<file path="config.mk">
export PLATFORM = asap7
export DESIGN_NAME = aes_round_sequencer
export DESIGN_NICKNAME = d
export VERILOG_FILES = /design/src/rtl/aes_seq_pkg.sv /design/src/rtl/load_sync_edge.sv /design/src/rtl/aes_round_sequencer.sv
export SDC_FILE = /design/constraint.sdc
export NUM_CORES = 1
export LEC_CHECK = 0
export ABC_AREA = 1
export ABC_CLOCK_PERIOD_IN_PS = 190
export BUFFER_PORTS_ARGS = -buffer_cell BUFx2_ASAP7_75t_R
export CAP_MARGIN = 0
export CORE_MARGIN = 1
export CORE_UTILIZATION = 45
export CORNER = BC
export DETAILED_ROUTE_END_ITERATION = 7
export PLACE_DENSITY = 0.73
export SLEW_MARGIN = 20
export SYNTH_ARGS = -nofsm -noshare
export SYNTH_HDL_FRONTEND = slang
export SYNTH_SLANG_ARGS = --single-unit
</file>
<file path="constraint.sdc">
# times in ps, capacitances in fF
create_clock -name clk -period 190 [get_ports clk]
set_input_delay 19 -clock clk [delete_from_list [all_inputs] [get_ports clk]]
set_output_delay 19 -clock clk [all_outputs]
set_load 1 [all_outputs]
</file>
<file path="src/rtl/aes_seq_pkg.sv">
`default_nettype none
// ============================================================================
// Module   : aes_seq_pkg
// Brief    : Shared types, constants and RCON helper for the AES round sequencer.
// Revision : 1.0 - initial release
// ============================================================================
package aes_seq_pkg;

  typedef enum logic [2:0] {
    ST_IDLE  = 3'd0,
    ST_INIT  = 3'd1,
    ST_SUB   = 3'd2,
    ST_ROUND = 3'd3,
    ST_DONE  = 3'd4
  } seq_state_t;

  localparam logic [1:0] STATE_SEL_HOLD  = 2'b00;
  localparam logic [1:0] STATE_SEL_INIT  = 2'b01;
  localparam logic [1:0] STATE_SEL_ROUND = 2'b10;

  localparam logic [7:0] RCON_INIT         = 8'h01;
  localparam int         NUM_ROUNDS_AES128 = 10;

  // GF(2^8) multiply-by-2 used to step the round constant.
  function automatic logic [7:0] xtime(input logic [7:0] r);
    return {r[6:0], 1'b0} ^ (r[7] ? 8'h1B : 8'h00);
  endfunction

endpackage
`default_nettype wire

</file>
<file path="src/rtl/load_sync_edge.sv">
`default_nettype none
// ============================================================================
// Module   : load_sync_edge
// Brief    : 2-FF synchronizer for the MCU load level with fall/rise pulses.
// Revision : 1.0 - initial release
// ============================================================================
module load_sync_edge (
  input  logic clk,
  input  logic reset,
  input  logic load,
  output logic start_p,
  output logic abort_p
);

  logic       r_sync1;
  logic       r_sync2;
  logic       r_prev;
  logic       r_armed;
  logic [1:0] r_vld;

  // Reset preloads ones; a fall only counts once load has genuinely been
  // sampled high, so a low load across reset release cannot fake a start.
  always_ff @(posedge clk) begin
    if (!reset) begin
      r_sync1 <= 1'b1;
      r_sync2 <= 1'b1;
      r_prev  <= 1'b1;
      r_vld   <= 2'b00;
      r_armed <= 1'b0;
    end else begin
      r_sync1 <= load;
      r_sync2 <= r_sync1;
      r_prev  <= r_sync2;
      r_vld   <= {r_vld[0], 1'b1};
      r_armed <= r_armed | (r_vld[1] & r_sync2);
    end
  end

  assign start_p = r_armed & r_prev & ~r_sync2;
  assign abort_p = ~r_prev & r_sync2;

endmodule
`default_nettype wire

</file>
<file path="src/rtl/aes_round_sequencer.sv">
`default_nettype none
// ============================================================================
// Module   : aes_round_sequencer
// Brief    : Iterative AES-128 control FSM: load detect, initial key add,
//            ten S-box-waited rounds, then done until the next load.
// Revision : 1.0 - initial release
// ============================================================================
module aes_round_sequencer
  import aes_seq_pkg::*;
#(
  parameter int NUM_ROUNDS  = NUM_ROUNDS_AES128,
  parameter int SUB_LATENCY = 1
) (
  input  logic       clk,
  input  logic       reset,
  input  logic       load,
  output logic [1:0] state_sel,
  output logic       state_en,
  output logic       key_sel,
  output logic       key_en,
  output logic       mix_bypass,
  output logic       sub_phase,
  output logic [7:0] rcon,
  output logic [3:0] round,
  output logic       busy,
  output logic       done
);

  localparam logic [1:0] c_wait_init  = 2'(SUB_LATENCY - 1);
  localparam logic [3:0] c_last_round = 4'(NUM_ROUNDS);

  logic       w_start;
  logic       w_abort;

  seq_state_t r_state;
  seq_state_t w_state_nxt;
  logic [3:0] r_round;
  logic [3:0] w_round_nxt;
  logic [7:0] r_rcon;
  logic [7:0] w_rcon_nxt;
  logic [1:0] r_wait;
  logic [1:0] w_wait_nxt;

  load_sync_edge u_load_sync (
    .clk     (clk),
    .reset   (reset),
    .load    (load),
    .start_p (w_start),
    .abort_p (w_abort)
  );

  always_ff @(posedge clk) begin
    if (!reset) begin
      r_state <= ST_IDLE;
      r_round <= 4'd0;
      r_rcon  <= RCON_INIT;
      r_wait  <= 2'd0;
    end else begin
      r_state <= w_state_nxt;
      r_round <= w_round_nxt;
      r_rcon  <= w_rcon_nxt;
      r_wait  <= w_wait_nxt;
    end
  end

  // Abort is checked first in every state so it wins over any other move.
  always_comb begin
    w_state_nxt = r_state;
    w_round_nxt = r_round;
    w_rcon_nxt  = r_rcon;
    w_wait_nxt  = r_wait;
    if (w_abort && (r_state != ST_IDLE)) begin
      w_state_nxt = ST_IDLE;
      w_round_nxt = 4'd0;
      w_rcon_nxt  = RCON_INIT;
      w_wait_nxt  = 2'd0;
    end else begin
      case (r_state)
        ST_IDLE: begin
          if (w_start && !w_abort) begin
            w_state_nxt = ST_INIT;
          end
        end
        ST_INIT: begin
          w_state_nxt = ST_SUB;
          w_round_nxt = 4'd1;
          w_rcon_nxt  = RCON_INIT;
          w_wait_nxt  = c_wait_init;
        end
        ST_SUB: begin
          if (r_wait == 2'd0) begin
            w_state_nxt = ST_ROUND;
          end else begin
            w_wait_nxt = r_wait - 2'd1;
          end
        end
        ST_ROUND: begin
          if (r_round == c_last_round) begin
            w_state_nxt = ST_DONE;
          end else begin
            w_state_nxt = ST_SUB;
            w_round_nxt = r_round + 4'd1;
            w_rcon_nxt  = xtime(r_rcon);
            w_wait_nxt  = c_wait_init;
          end
        end
        ST_DONE: begin
          w_state_nxt = ST_DONE;
        end
        default: begin
          w_state_nxt = ST_IDLE;
          w_round_nxt = 4'd0;
          w_rcon_nxt  = RCON_INIT;
          w_wait_nxt  = 2'd0;
        end
      endcase
    end
  end

  always_comb begin
    state_sel  = STATE_SEL_HOLD;
    state_en   = 1'b0;
    key_sel    = 1'b0;
    key_en     = 1'b0;
    mix_bypass = 1'b0;
    sub_phase  = 1'b0;
    busy       = 1'b0;
    done       = 1'b0;
    case (r_state)
      ST_INIT: begin
        state_sel = STATE_SEL_INIT;
        state_en  = 1'b1;
        key_en    = 1'b1;
        busy      = 1'b1;
      end
      ST_SUB: begin
        sub_phase = 1'b1;
        busy      = 1'b1;
      end
      ST_ROUND: begin
        state_sel  = STATE_SEL_ROUND;
        state_en   = 1'b1;
        key_sel    = 1'b1;
        key_en     = 1'b1;
        busy       = 1'b1;
        mix_bypass = (r_round == c_last_round);
      end
      ST_DONE: begin
        done = 1'b1;
      end
      default: begin
        done = 1'b0;
      end
    endcase
  end

  assign round = r_round;
  assign rcon  = r_rcon;

endmodule
`default_nettype wire

</file>
After elaboration in Yosys (flattened, before gate mapping)
Index checks and enable logic that the tools add are counted.

operators by class
  add/sub/neg operators = 2
  equal/unequal tests = 9
  muxes and demuxes = 20
  bitwise gates (word level) = 11
  reduce and logical (&&, ||, !) cells = 14

operators by type and width
  cell                   count
  $pmux W8 S2            1
  $pmux W3 S5            1
  $pmux W4 S3            1
  $mux W3                3
  $mux W8                1
  $ne A2 B2 Y1 const B   4
  $xor A8 B5 Y8          1
  $mux W1                7
  $eq A3 B2 Y1 const B   2
  $pmux W2 S3            1
  $reduce_or A2 Y1       3
  $reduce_or A3 Y1       2
  $mux W5                1
  $not A1 Y1             5
  $add A4 B1 Y4 const B  1
  $and A1 B1 Y1          4
  $eq A4 B4 Y1 const B   1
  $mux W2                2
  $mux W4                1
  $pmux W2 S2            1
  $reduce_and A2 Y1      2
  $eq A3 B1 Y1 const B   1
  $eq A3 B3 Y1 const B   1
  $logic_not A3 Y1       1
  other kinds (7)        8

word-level totals
  register bits = 23
  input port bits = 3
  logic and storage cells = 66

Depth between registers and ports, before layout
Gate-level depths: netlist of run 1.

  depth after elaboration = 6
  gate-level depth with buffers = 8
  mapped depth without buffers = 7

Hierarchy
A second synthesis of run 1 with hierarchy kept.

unflattened totals
  cells, all modules = 158
  area, all modules = 19.391 um^2

by module, submodules not included
  module               instances  cells an instance  area each (um^2)
  aes_round_sequencer  1          139                16.548
  load_sync_edge       1          19                 2.843

Worst setup path after synthesis of run 1
No wires, ideal clock.

  path kind = register to register
  start point = register r_round[0] (netlist: round[0])
  end point = register r_rcon[1] (netlist: rcon[1])
  data arrival time = 162.1 ps
  data required time = 175.0 ps
  slack = 12.9 ps
  cell stages (with the launch flop) = 8
  period minus slack after synthesis = 177.1 ps
  cells stage by stage = DFFHQNx1 INVx5 NOR2x1 NAND2x2 OAI21x1 NOR2x2 NAND2x1 AOI21x1

on the way
  cells in the longest elaborated chain, start to end = 3

RTL lines
  element                      RTL line                   RTL
  start: declaration           aes_round_sequencer.sv:37  logic [3:0] r_round;
  start signal: assignment     aes_round_sequencer.sv:60  r_round <= w_round_nxt;
  $eq A4 B4 Y1                 aes_round_sequencer.sv:98  if (r_round == c_last_round) begin
  $ne A2 B2 Y1 (no line)       n/a
  $reduce_and A2 Y1 (no line)  n/a
  end signal: assignment       aes_round_sequencer.sv:61  r_rcon <= w_rcon_nxt;
  end: declaration             aes_round_sequencer.sv:39  logic [7:0] r_rcon;

Every way passes these cells.
A chain may end at the register's enable or synchronous reset.

Worst setup path in the final report of run 1
  start point = register r_state[1]
  end point = output port sub_phase

on the way
  cells in the longest elaborated chain, start to end = 2

RTL lines
  element                   RTL line                    RTL
  start: declaration        aes_round_sequencer.sv:35   seq_state_t r_state;
  start signal: assignment  aes_round_sequencer.sv:59   r_state <= w_state_nxt;
  $eq A3 B2 Y1              aes_round_sequencer.sv:129  case (r_state)
  $mux W1                   aes_round_sequencer.sv:129
  end: declaration          aes_round_sequencer.sv:22   output logic sub_phase,

Every way passes these cells.

==> impl_results.md, run 1 <==
* Outcome: finished, final reports clean
* Post-DP Area at 21.9 sq um
* Clock Power Share at 28.6%
* Pre-CTS setup slack at 16.4 ps
* Synth area leader: DFFHQNx1
* Reg power frac at 48.7%
* Final Max Slew Viols at 0
* Most numerous cell in the Yosys netlist: DFFHQNx1
* Number of buffers created by CTS at 3
* Yosys top cell area share at 34.6%
* GR Util All Layers at 5.60%
* Crit-path max cell delay at 52 ps
* CP Launch Type: register
* Critical path cell sequence: BUFx6f > BUFx3 > INVx2 > AND3x2 > BUFx2
* GRT overflow at 0
* CP arrival at 166 ps
* Period minus WS final at 185 ps
* Critical Path Slowest Stage Cell: DFFHQNx2
* Routed M2 length at 136 um
* Main synth FF type: DFFHQNx1
* Largest net degree at the start of global routing at 14
* CP Data Required Time at 171 ps
* First-pass GRT wire length at 552 um
* Worst-case clock buffer depth at 2
* Final Hold Vio Count at 0
* Post-Route WL at 321 um
* Pleak at 0.0157 uW
* Yosys reg bits at 23
* Mapped cell area at 19.4 sq um
* YS warnings at 1
* Port Buffers at 23
* Mapped Cells at 151
* Post-route cell area at 23.4 sq um
* FFs w/ async S/R, synth at 0%
* CTS tree: done
* CTS Sinks at 23
* M4 wire len at 17 um
* DR iter-0 viols at 25
* Crit Path Category: register to output port
* Vias in the first global route at 1280
* Clk Latency, worst-skew pair at 35 ps
* Routability cong. at 0.484
* Placement row count at 23
* Core Footprint at 40.2 sq um
* ANT nets after route at 0
* Register area share after synthesis at 34.6%
* Chip height at 8.56 um
* Normalized max-slew margin at 86.4%
* Hold crit path type: input port to register
* Die width at 8.56 um
* M3 WL at 156 um
* Final Cycle Share at 97.3%
* Sw frac at 27.8%
* Final core utilization at 58.2%
* Max-Cap Viols at 0
* Starting density of the core at 48.1%
* Layout cell share with drive strength beyond 1 at 38.3%
* Ranking of synthesized cells by area: DFFHQNx1 (35%), NAND2x1 (9.5%), OAI21x1 (9.0%)
* Final Non-Filler Cells at 234
* Clock Skew at 2.91 ps
* Drt wl/cell at 1.37 um
* F_max at 5410 MHz
* Area Growth Syn to Fin at 20.9%
* Setup TNS at 0 ps
* DRC errors left at 0
* HPWL after DPL at 250 um
* Setup crit end kind: output port
* RSZ-0062 raised after global routing: yes
* Worst Tran Pin Value at 43.5 ps
* CP max FO at 3
* Setup violators final at 0
* Peak supply drop at 5.10 mV
* Placed cells at 220
* P_sw at 111 uW
* Drt pass-1 iters at 2
* Setup ws final at 5.21 ps
* Root Driver: BUFx2
* Internal power at 288 uW
* Clk pin slew, worst setup/hold paths at 29 ps
* Net count, final at 192
* H-tree levels at 1
* Logic pwr share at 22.7%
* DR vias at 1265
* Antenna cell count at 0
* P per Cell Area at 17000 nW/um^2
* Vias per Instance at 5.41
* Crit-path leading delay family: buffers and inverters
* Top cells by count, synth: DFFHQNx1 (23), NAND2x1 (21), NOR2x1 (18)
* Crit path buf inv count at 4
* Total I/O pin count at 24
* Post-Syn Nets at 154
* Post-synthesis cell type count at 26
* Die Footprint at 73.3 sq um
* Mean post-synth cell area at 0.128 sq um
-- worst min-delay path, delay by kind of cell --
kind	cells	cell delay, ps
buffers and inverters	2	26
and+or+nand+nor	1	6
-- repair_timing --
action                                 4_1_cts  5_1_grt
hold buffers                                 3        0
resized for setup                            3        2
setup endpoints to repair                    1        4
endpoints found under the hold margin        5        0
pin swaps                                    0        2
setup buffers                                3        4
-- registers in the layout, indices dropped and copies added (netlist names), 2 cells and up --
signal / cells
round: 4
rcon: 8
r_wait: 2
u_load_sync.r_vld: 2
r_state: 3
-- through the flow --
stage / total power (uW) / hold slack, ps
floorplan: 265 / 9.80
global placement: 277 / 26.2
detailed placement: 278 / 26.5
CTS: 395 / 2.16
global route: 409 / 1.87
finish: 399 / 2.58
-- logic make-up (layout without fill, tap and decap cells) --
group | count (synthesis) | after routing | synth area share [%]
AND/OR/NAND/NOR | 59 | 59 | 29.7
buffers and inverters | 29 | 66 | 11.5
XOR/XNOR | 3 | 3 | 2.48
flip-flops | 23 | 23 | 34.6
AO/OA/AOI/OAI | 37 | 37 | 21.6
-- area by class of cell --
| cell class | instances | area [sq um] |
|---|---|---|
| Timing Repair Buffer | 41 | 3.35 |
| Inverter | 21 | 1.08 |
| Clock buffer | 4 | 0.452 |
| Fill cell | 227 | 16.8 |
| Sequential cell | 23 | 6.74 |
| Multi-Input combinational cell | 99 | 10.4 |
| Tap cell | 46 | 1.34 |
-- worst paths after layout --
path              slack [ps]  cells past startpoint                            from                              to
setup / recovery           5                      5         r_state[1]$_SDFFE_PP0P_                       sub_phase
hold / removal             3                      3                           reset   u_load_sync.r_prev$_SDFF_PN1_
setup reg to reg           7                      9         r_state[1]$_SDFFE_PP0P_            rcon[6]$_SDFFE_PP0P_
hold reg to reg           32                      1  u_load_sync.r_sync1$_SDFF_PN1_  u_load_sync.r_sync2$_SDFF_PN1_
-- layer usage --
layer  vias up  track usage [%]  part of all wire, %
M7           -                0                    0
M6           0                0                    0
M4          14             1.53                  5.3
M3          47             10.9                   49
M5           0             1.95                  3.1
M1         545                -                    -
M2         659             12.8                   42
-- layout by cell type, fill, tap and decap left out, drive strengths merged, types with 3 or more instances in the layout --
cell    count
AND2        5
NAND3       3
XNOR2       3
DFFHQN     23
BUF        45
OA21        3
NOR2       20
AOI21      14
OAI21      15
NAND2      24
AND3        4
AO21        4
INV        21
-- power groups by stage --
stage | registers (uW) | logic, uW | clock network (uW)
2_1_floorplan | 201 | 64.1 | 0
3_3_place_gp | 203 | 74.2 | 0
3_5_place_dp | 203 | 74.9 | 0
4_1_cts | 194 | 85.6 | 116
5_1_grt | 195 | 94.1 | 121
6_report | 194 | 90.4 | 114
No activity file was read; power rests on OpenSTA's default activity.
==> run 2, diff against run 1 <==
--- a/config.mk
+++ b/config.mk
@@ -12,6 +12,7 @@
 export CORE_MARGIN = 1
 export CORE_UTILIZATION = 45
 export CORNER = BC
+export CTS_BUF_LIST = BUFx8_ASAP7_75t_R BUFx16f_ASAP7_75t_R
 export DETAILED_ROUTE_END_ITERATION = 7
 export PLACE_DENSITY = 0.73
 export SLEW_MARGIN = 20
==> run 2 against run 1 <==
Against the previous run: power rose by 3.9%; via count up 0.71%; clock skew down 1.1 ps; sequential cell count did not move; global-route usage increased by 0.11 points; cell count down 1.7%; die area unchanged; non-clock buffer count decreased by 4; clock power grew 17%; first-iteration DRC count is 56% lower; count of clock-buffer cells in the layout fell by 1; combinational power decreased by 5.1%.
==> impl_results.md, run 2 (synthesized netlist as in run 1, its figures left out) <==
* Clock Power Share at 32.1%
* Final Hold Vio Count at 0
* Internal power at 302 uW
* Vias per Instance at 5.54
* CTS Sinks at 23
* Clk pin slew, worst setup/hold paths at 13 ps
* Chip height at 8.56 um
* Outcome: finished, final reports clean
* Worst-case clock buffer depth at 2
* Port Buffers at 23
* Hold Crit Start: reset
* Placement row count at 23
* Die width at 8.56 um
* Period minus WS final at 185 ps
* Logic pwr share at 20.7%
* Clock Skew at 1.86 ps
* Net count, final at 188
* Final Max Slew Viols at 0
* Sw frac at 27.1%
* Root Driver: BUFx8
* Crit path buf inv count at 4
* Power Total at 414 uW
* M4 wire len at 17 um
* DR vias at 1274
* Crit Path Category: register to output port
* Core Footprint at 40.2 sq um
* Most frequent cells in the layout: BUFx2 (25), NAND2x1 (21), DFFHQNx1 (21)
* Drt wl/cell at 1.41 um
* ANT nets after route at 0
* Peak supply drop at 6.71 mV
* F_max at 5410 MHz
* Final Cycle Share at 97.3%
* Antenna cell count at 0
* Layout cell share with drive strength beyond 1 at 35.9%
* Commonest non-fill, non-tap cell in the layout: BUFx2
* P per Cell Area at 18000 nW/um^2
* Critical Path Slowest Stage Cell: DFFHQNx2
* Setup crit start: r_state[1]$_SDFFE_PP0P_
* DRC errors left at 0
* M3 WL at 161 um
* Total I/O pin count at 24
* GRT overflow at 0
* Clk Latency, worst-skew pair at 35 ps
* Routed M2 length at 133 um
* Area Growth Syn to Fin at 19.2%
* Routability cong. at 0.484
* CTS tree: done
* Hold crit path type: input port to register
* Pleak at 0.0152 uW
* Vias in the first global route at 1287
* Post-Route WL at 324 um
* Die Footprint at 73.3 sq um
* P_sw at 112 uW
* DR iter-0 viols at 11
* Fillers at 228
* Number of buffers created by CTS at 3
* Normalized max-slew margin at 86.4%
* R2r startpoint: round[2]$_SDFFE_PP0P_
* Setup violators final at 0
* RSZ-0062 raised after global routing: no
* CP arrival at 166 ps
* H-tree levels at 1
* Critical path cell sequence: BUFx6f > BUFx3 > INVx1 > AND3x1 > BUFx2
* Reg power frac at 47.2%
* Starting density of the core at 48.1%
* HPWL after DPL at 250 um
* Largest net degree at the start of global routing at 14
* CP Data Required Time at 171 ps
* First-pass GRT wire length at 557 um
* CP max FO at 3
* Worst Tran Pin Value at 43.6 ps
* Crit-path max cell delay at 47 ps
* Crit-path leading delay family: buffers and inverters
* Drt pass-1 iters at 2
* Setup crit end kind: output port
* Max-Cap Viols at 0
* Max FFs per register at 8
* CP Launch Type: register
* Setup TNS at 0 ps
* GR Util All Layers at 5.71%
## run 2: cell type report
type	count	area [sq um]	share of cell area (%)
Clock buffer	3	0.525	2.27
Clock inverter	1	0.0583	0.253
Inverter	21	1.06	4.61
Multi-Input combinational cell	99	10.4	45.2
Sequential cell	23	6.74	29.2
Tap cell	46	1.34	5.81
Timing Repair Buffer	37	2.93	12.7
## run 2: stage by stage
stage | cell area, sq um | std cells | utilization (%) | hold slack, ps | worst slack (ps)
5_1_grt | 23.1 | 230 | 57.4 | 1.31 | 1.43
3_5_place_dp | 21.9 | 220 | 54.5 | 26.5 | 16.4
2_1_floorplan | 19.4 | 151 | - | 9.80 | 12.9
6_report | 23.1 | 230 | 57.4 | 1.37 | 5.19
4_1_cts | 23.1 | 230 | 57.4 | 0.853 | 5.92
3_3_place_gp | 21.9 | 220 | 54.5 | 26.2 | 19.8
## run 2: routing by layer
layer / global-route usage (%) / part of all wire, % / vias to the layer above
M4: 1.81 / 5.2 / 16
M1: - / - / 537
M7: 0 / 0 / -
M5: 2.12 / 3.4 / 0
M6: 0 / 0 / 0
M2: 12.3 / 41 / 676
M3: 11.4 / 50 / 45
## run 2: final timing paths
path                            slack (ps)                        endpoint  cells after the start
worst max register to register          17            rcon[0]$_SDFFE_PP1P_                      7
worst min-delay path                     1    u_load_sync.r_vld[0]$_DFF_P_                      2
worst min register to register          31  u_load_sync.r_sync2$_SDFF_PN1_                      1
worst max-delay path                     5                       sub_phase                      5
## run 2: what timing repair did
action | 4_1_cts | 5_1_grt
hold endpoints to repair | 4 | 0
hold buffers | 2 | 0
setup buffers | 4 | 0
endpoints found under the setup margin | 1 | 0
gates resized for setup | 2 | 0
## run 2: power groups by stage
stage / Sequential [uW] / Combinational (uW) / Clock [uW]
floorplan: 201 / 64.1 / 0
global placement: 203 / 74.2 / 0
detailed placement: 203 / 74.9 / 0
CTS: 196 / 86.4 / 134
global route: 196 / 89.6 / 140
finish: 195 / 85.8 / 133
==> run 3, diff against run 2 <==
--- a/config.mk
+++ b/config.mk
@@ -10,11 +10,12 @@
 export BUFFER_PORTS_ARGS = -buffer_cell BUFx2_ASAP7_75t_R
 export CAP_MARGIN = 0
 export CORE_MARGIN = 1
-export CORE_UTILIZATION = 45
+export CORE_UTILIZATION = 30
 export CORNER = BC
 export CTS_BUF_LIST = BUFx8_ASAP7_75t_R BUFx16f_ASAP7_75t_R
 export DETAILED_ROUTE_END_ITERATION = 7
-export PLACE_DENSITY = 0.73
+export GPL_ROUTABILITY_DRIVEN = 0
+export PLACE_DENSITY = 0.55
 export SLEW_MARGIN = 20
 export SYNTH_ARGS = -nofsm -noshare
 export SYNTH_HDL_FRONTEND = slang
==> run 3 against run 2 <==
Against the previous run: sequential power hardly changed; core utilization decreased by 20 points; cell area grew 1.3%; critical path type unchanged; critical endpoint is now mix_bypass; highest routed layer unchanged.
==> impl_results.md, run 3 (synthesized netlist as in run 1, its figures left out) <==
* DRC errors left at 0
* Normalized max-slew margin at 86.4%
* Chip height at 10.0 um
* P per Cell Area at 17500 nW/um^2
* Starting density of the core at 30.9%
* Hold_ws at 0.644 ps
* Worst-case clock buffer depth at 2
* Final Cycle Share at 96.0%
* Total I/O pin count at 24
* Register-to-Register Path Depth at 8
* RSZ-0062 raised after global routing: no
* Final Non-Filler Cells at 241
* Drt pass-1 iters at 2
* DR iter-0 viols at 12
* Vias per Instance at 5.16
* Largest net degree at the start of global routing at 14
* HPWL after DPL at 261 um
* Setup violators final at 0
* Die Footprint at 101 sq um
* Outcome: finished, final reports clean
* Clk Latency, worst-skew pair at 34 ps
* CP arrival at 163 ps
* H-tree levels at 1
* Net count, final at 187
* GRT overflow at 0
* Max FFs per register at 8
* Commonest non-fill, non-tap cell in the layout: BUFx2
* Core Footprint at 62.6 sq um
* Placed cells at 233
* Placement row count at 29
* Post-Route WL at 329 um
* WHS Path Cells at 2
* Crit Path Category: register to output port
* CP Launch Type: register
* Number of buffers created by CTS at 3
* CTS tree: done
* Port Buffers at 23
* CP Data Required Time at 171 ps
* Root Driver: BUFx8
* ANT nets after route at 0
* Max-Cap Viols at 0
* Area Growth Syn to Fin at 20.7%
* Setup slack, reg-to-reg at 21 ps
* F_max at 5480 MHz
* Pleak at 0.0150 uW
* DR vias at 1243
* Antenna cell count at 0
* Die width at 10.0 um
* Period minus WS final at 182 ps
* Most frequent cells in the layout: BUFx2 (25), NAND2x1 (21), DFFHQNx1 (20)
* Vias in the first global route at 1197
* Setup TNS at 0 ps
* Hold crit path type: input port to register
* Clk pin slew, worst setup/hold paths at 13 ps
* Drt wl/cell at 1.37 um
* GR Util All Layers at 4.17%
* CP max FO at 11
* Setup crit end kind: output port
* Peak supply drop at 4.53 mV
* CTS Sinks at 23
* First-pass GRT wire length at 538 um
* Clock Skew at 1.41 ps
* Worst Tran Pin Value at 43.5 ps
* Layout cell share with drive strength beyond 1 at 35.5%
* Final Max Slew Viols at 0
* Final Hold Vio Count at 0
## run 3: cell types whose count changed in the layout (fill, tap and decap cells not counted)
cell / before / now
BUFx3: 11 / 9
BUFx4f: 0 / 1
DFFHQNx1: 21 / 20
DFFHQNx2: 2 / 3
INVx1: 16 / 17
INVx2: 3 / 2
## run 3: final timing paths
kind	start	end
worst max-delay path	r_state[1]$_SDFFE_PP0P_	mix_bypass
worst min-delay path	reset	u_load_sync.r_vld[0]$_DFF_P_
worst max register to register	r_state[0]$_SDFFE_PP0P_	round[0]$_SDFFE_PP0P_
worst min register to register	u_load_sync.r_sync1$_SDFF_PN1_	u_load_sync.r_sync2$_SDFF_PN1_
## run 3: worst max-delay path, stage by stage (launching register included)
cell and delay, ps:
DFFHQNx2 47, NOR2x1 18, NAND2x2 13, BUFx4f 24, NOR2x1 11, BUFx2 15
## run 3: where the power goes
part	internal, uW	switching [uW]
clock network	73.1	58.6
logic	34.8	47.2
registers	191	4.88
total	299	111
## run 3: routing by layer
| layer | routed length, um | vias to the layer above | GRT usage [%] |
|---|---|---|---|
| M7 | 0 | - | 0 |
| M6 | 0 | 0 | 0 |
| M5 | 9 | 0 | 1.28 |
| M4 | 19 | 15 | 1.43 |
| M3 | 157 | 46 | 8.08 |
| M2 | 143 | 647 | 9.50 |
| M1 | - | 535 | - |
## run 3: repair_timing
item                                    4_1_cts  5_1_grt
hold buffers                                  2        0
setup buffers                                 1        1
endpoints found under the hold margin         4        0
endpoints found under the setup margin        1        3
resized for setup                             3        1
## run 3: final cells by class
cell class | count | area, sq um
Fill cell | 329 | 39.2
Multi-Input combinational cell | 99 | 10.4
Sequential cell | 23 | 6.75
Timing Repair Buffer | 36 | 2.87
Tap cell | 58 | 1.69
Inverter | 21 | 1.06
Clock buffer | 3 | 0.525
Clock inverter | 1 | 0.0437
## run 3: stage by stage
stage	utilization [%]	total power [uW]	cell area, sq um	setup slack (ps)
2_1_floorplan	-	265	19.4	12.9
3_3_place_gp	35.8	280	22.4	18.2
3_5_place_dp	35.8	280	22.4	17.4
4_1_cts	37.2	411	23.3	0.391
5_1_grt	37.3	421	23.4	1.74
6_report	37.3	410	23.4	7.59
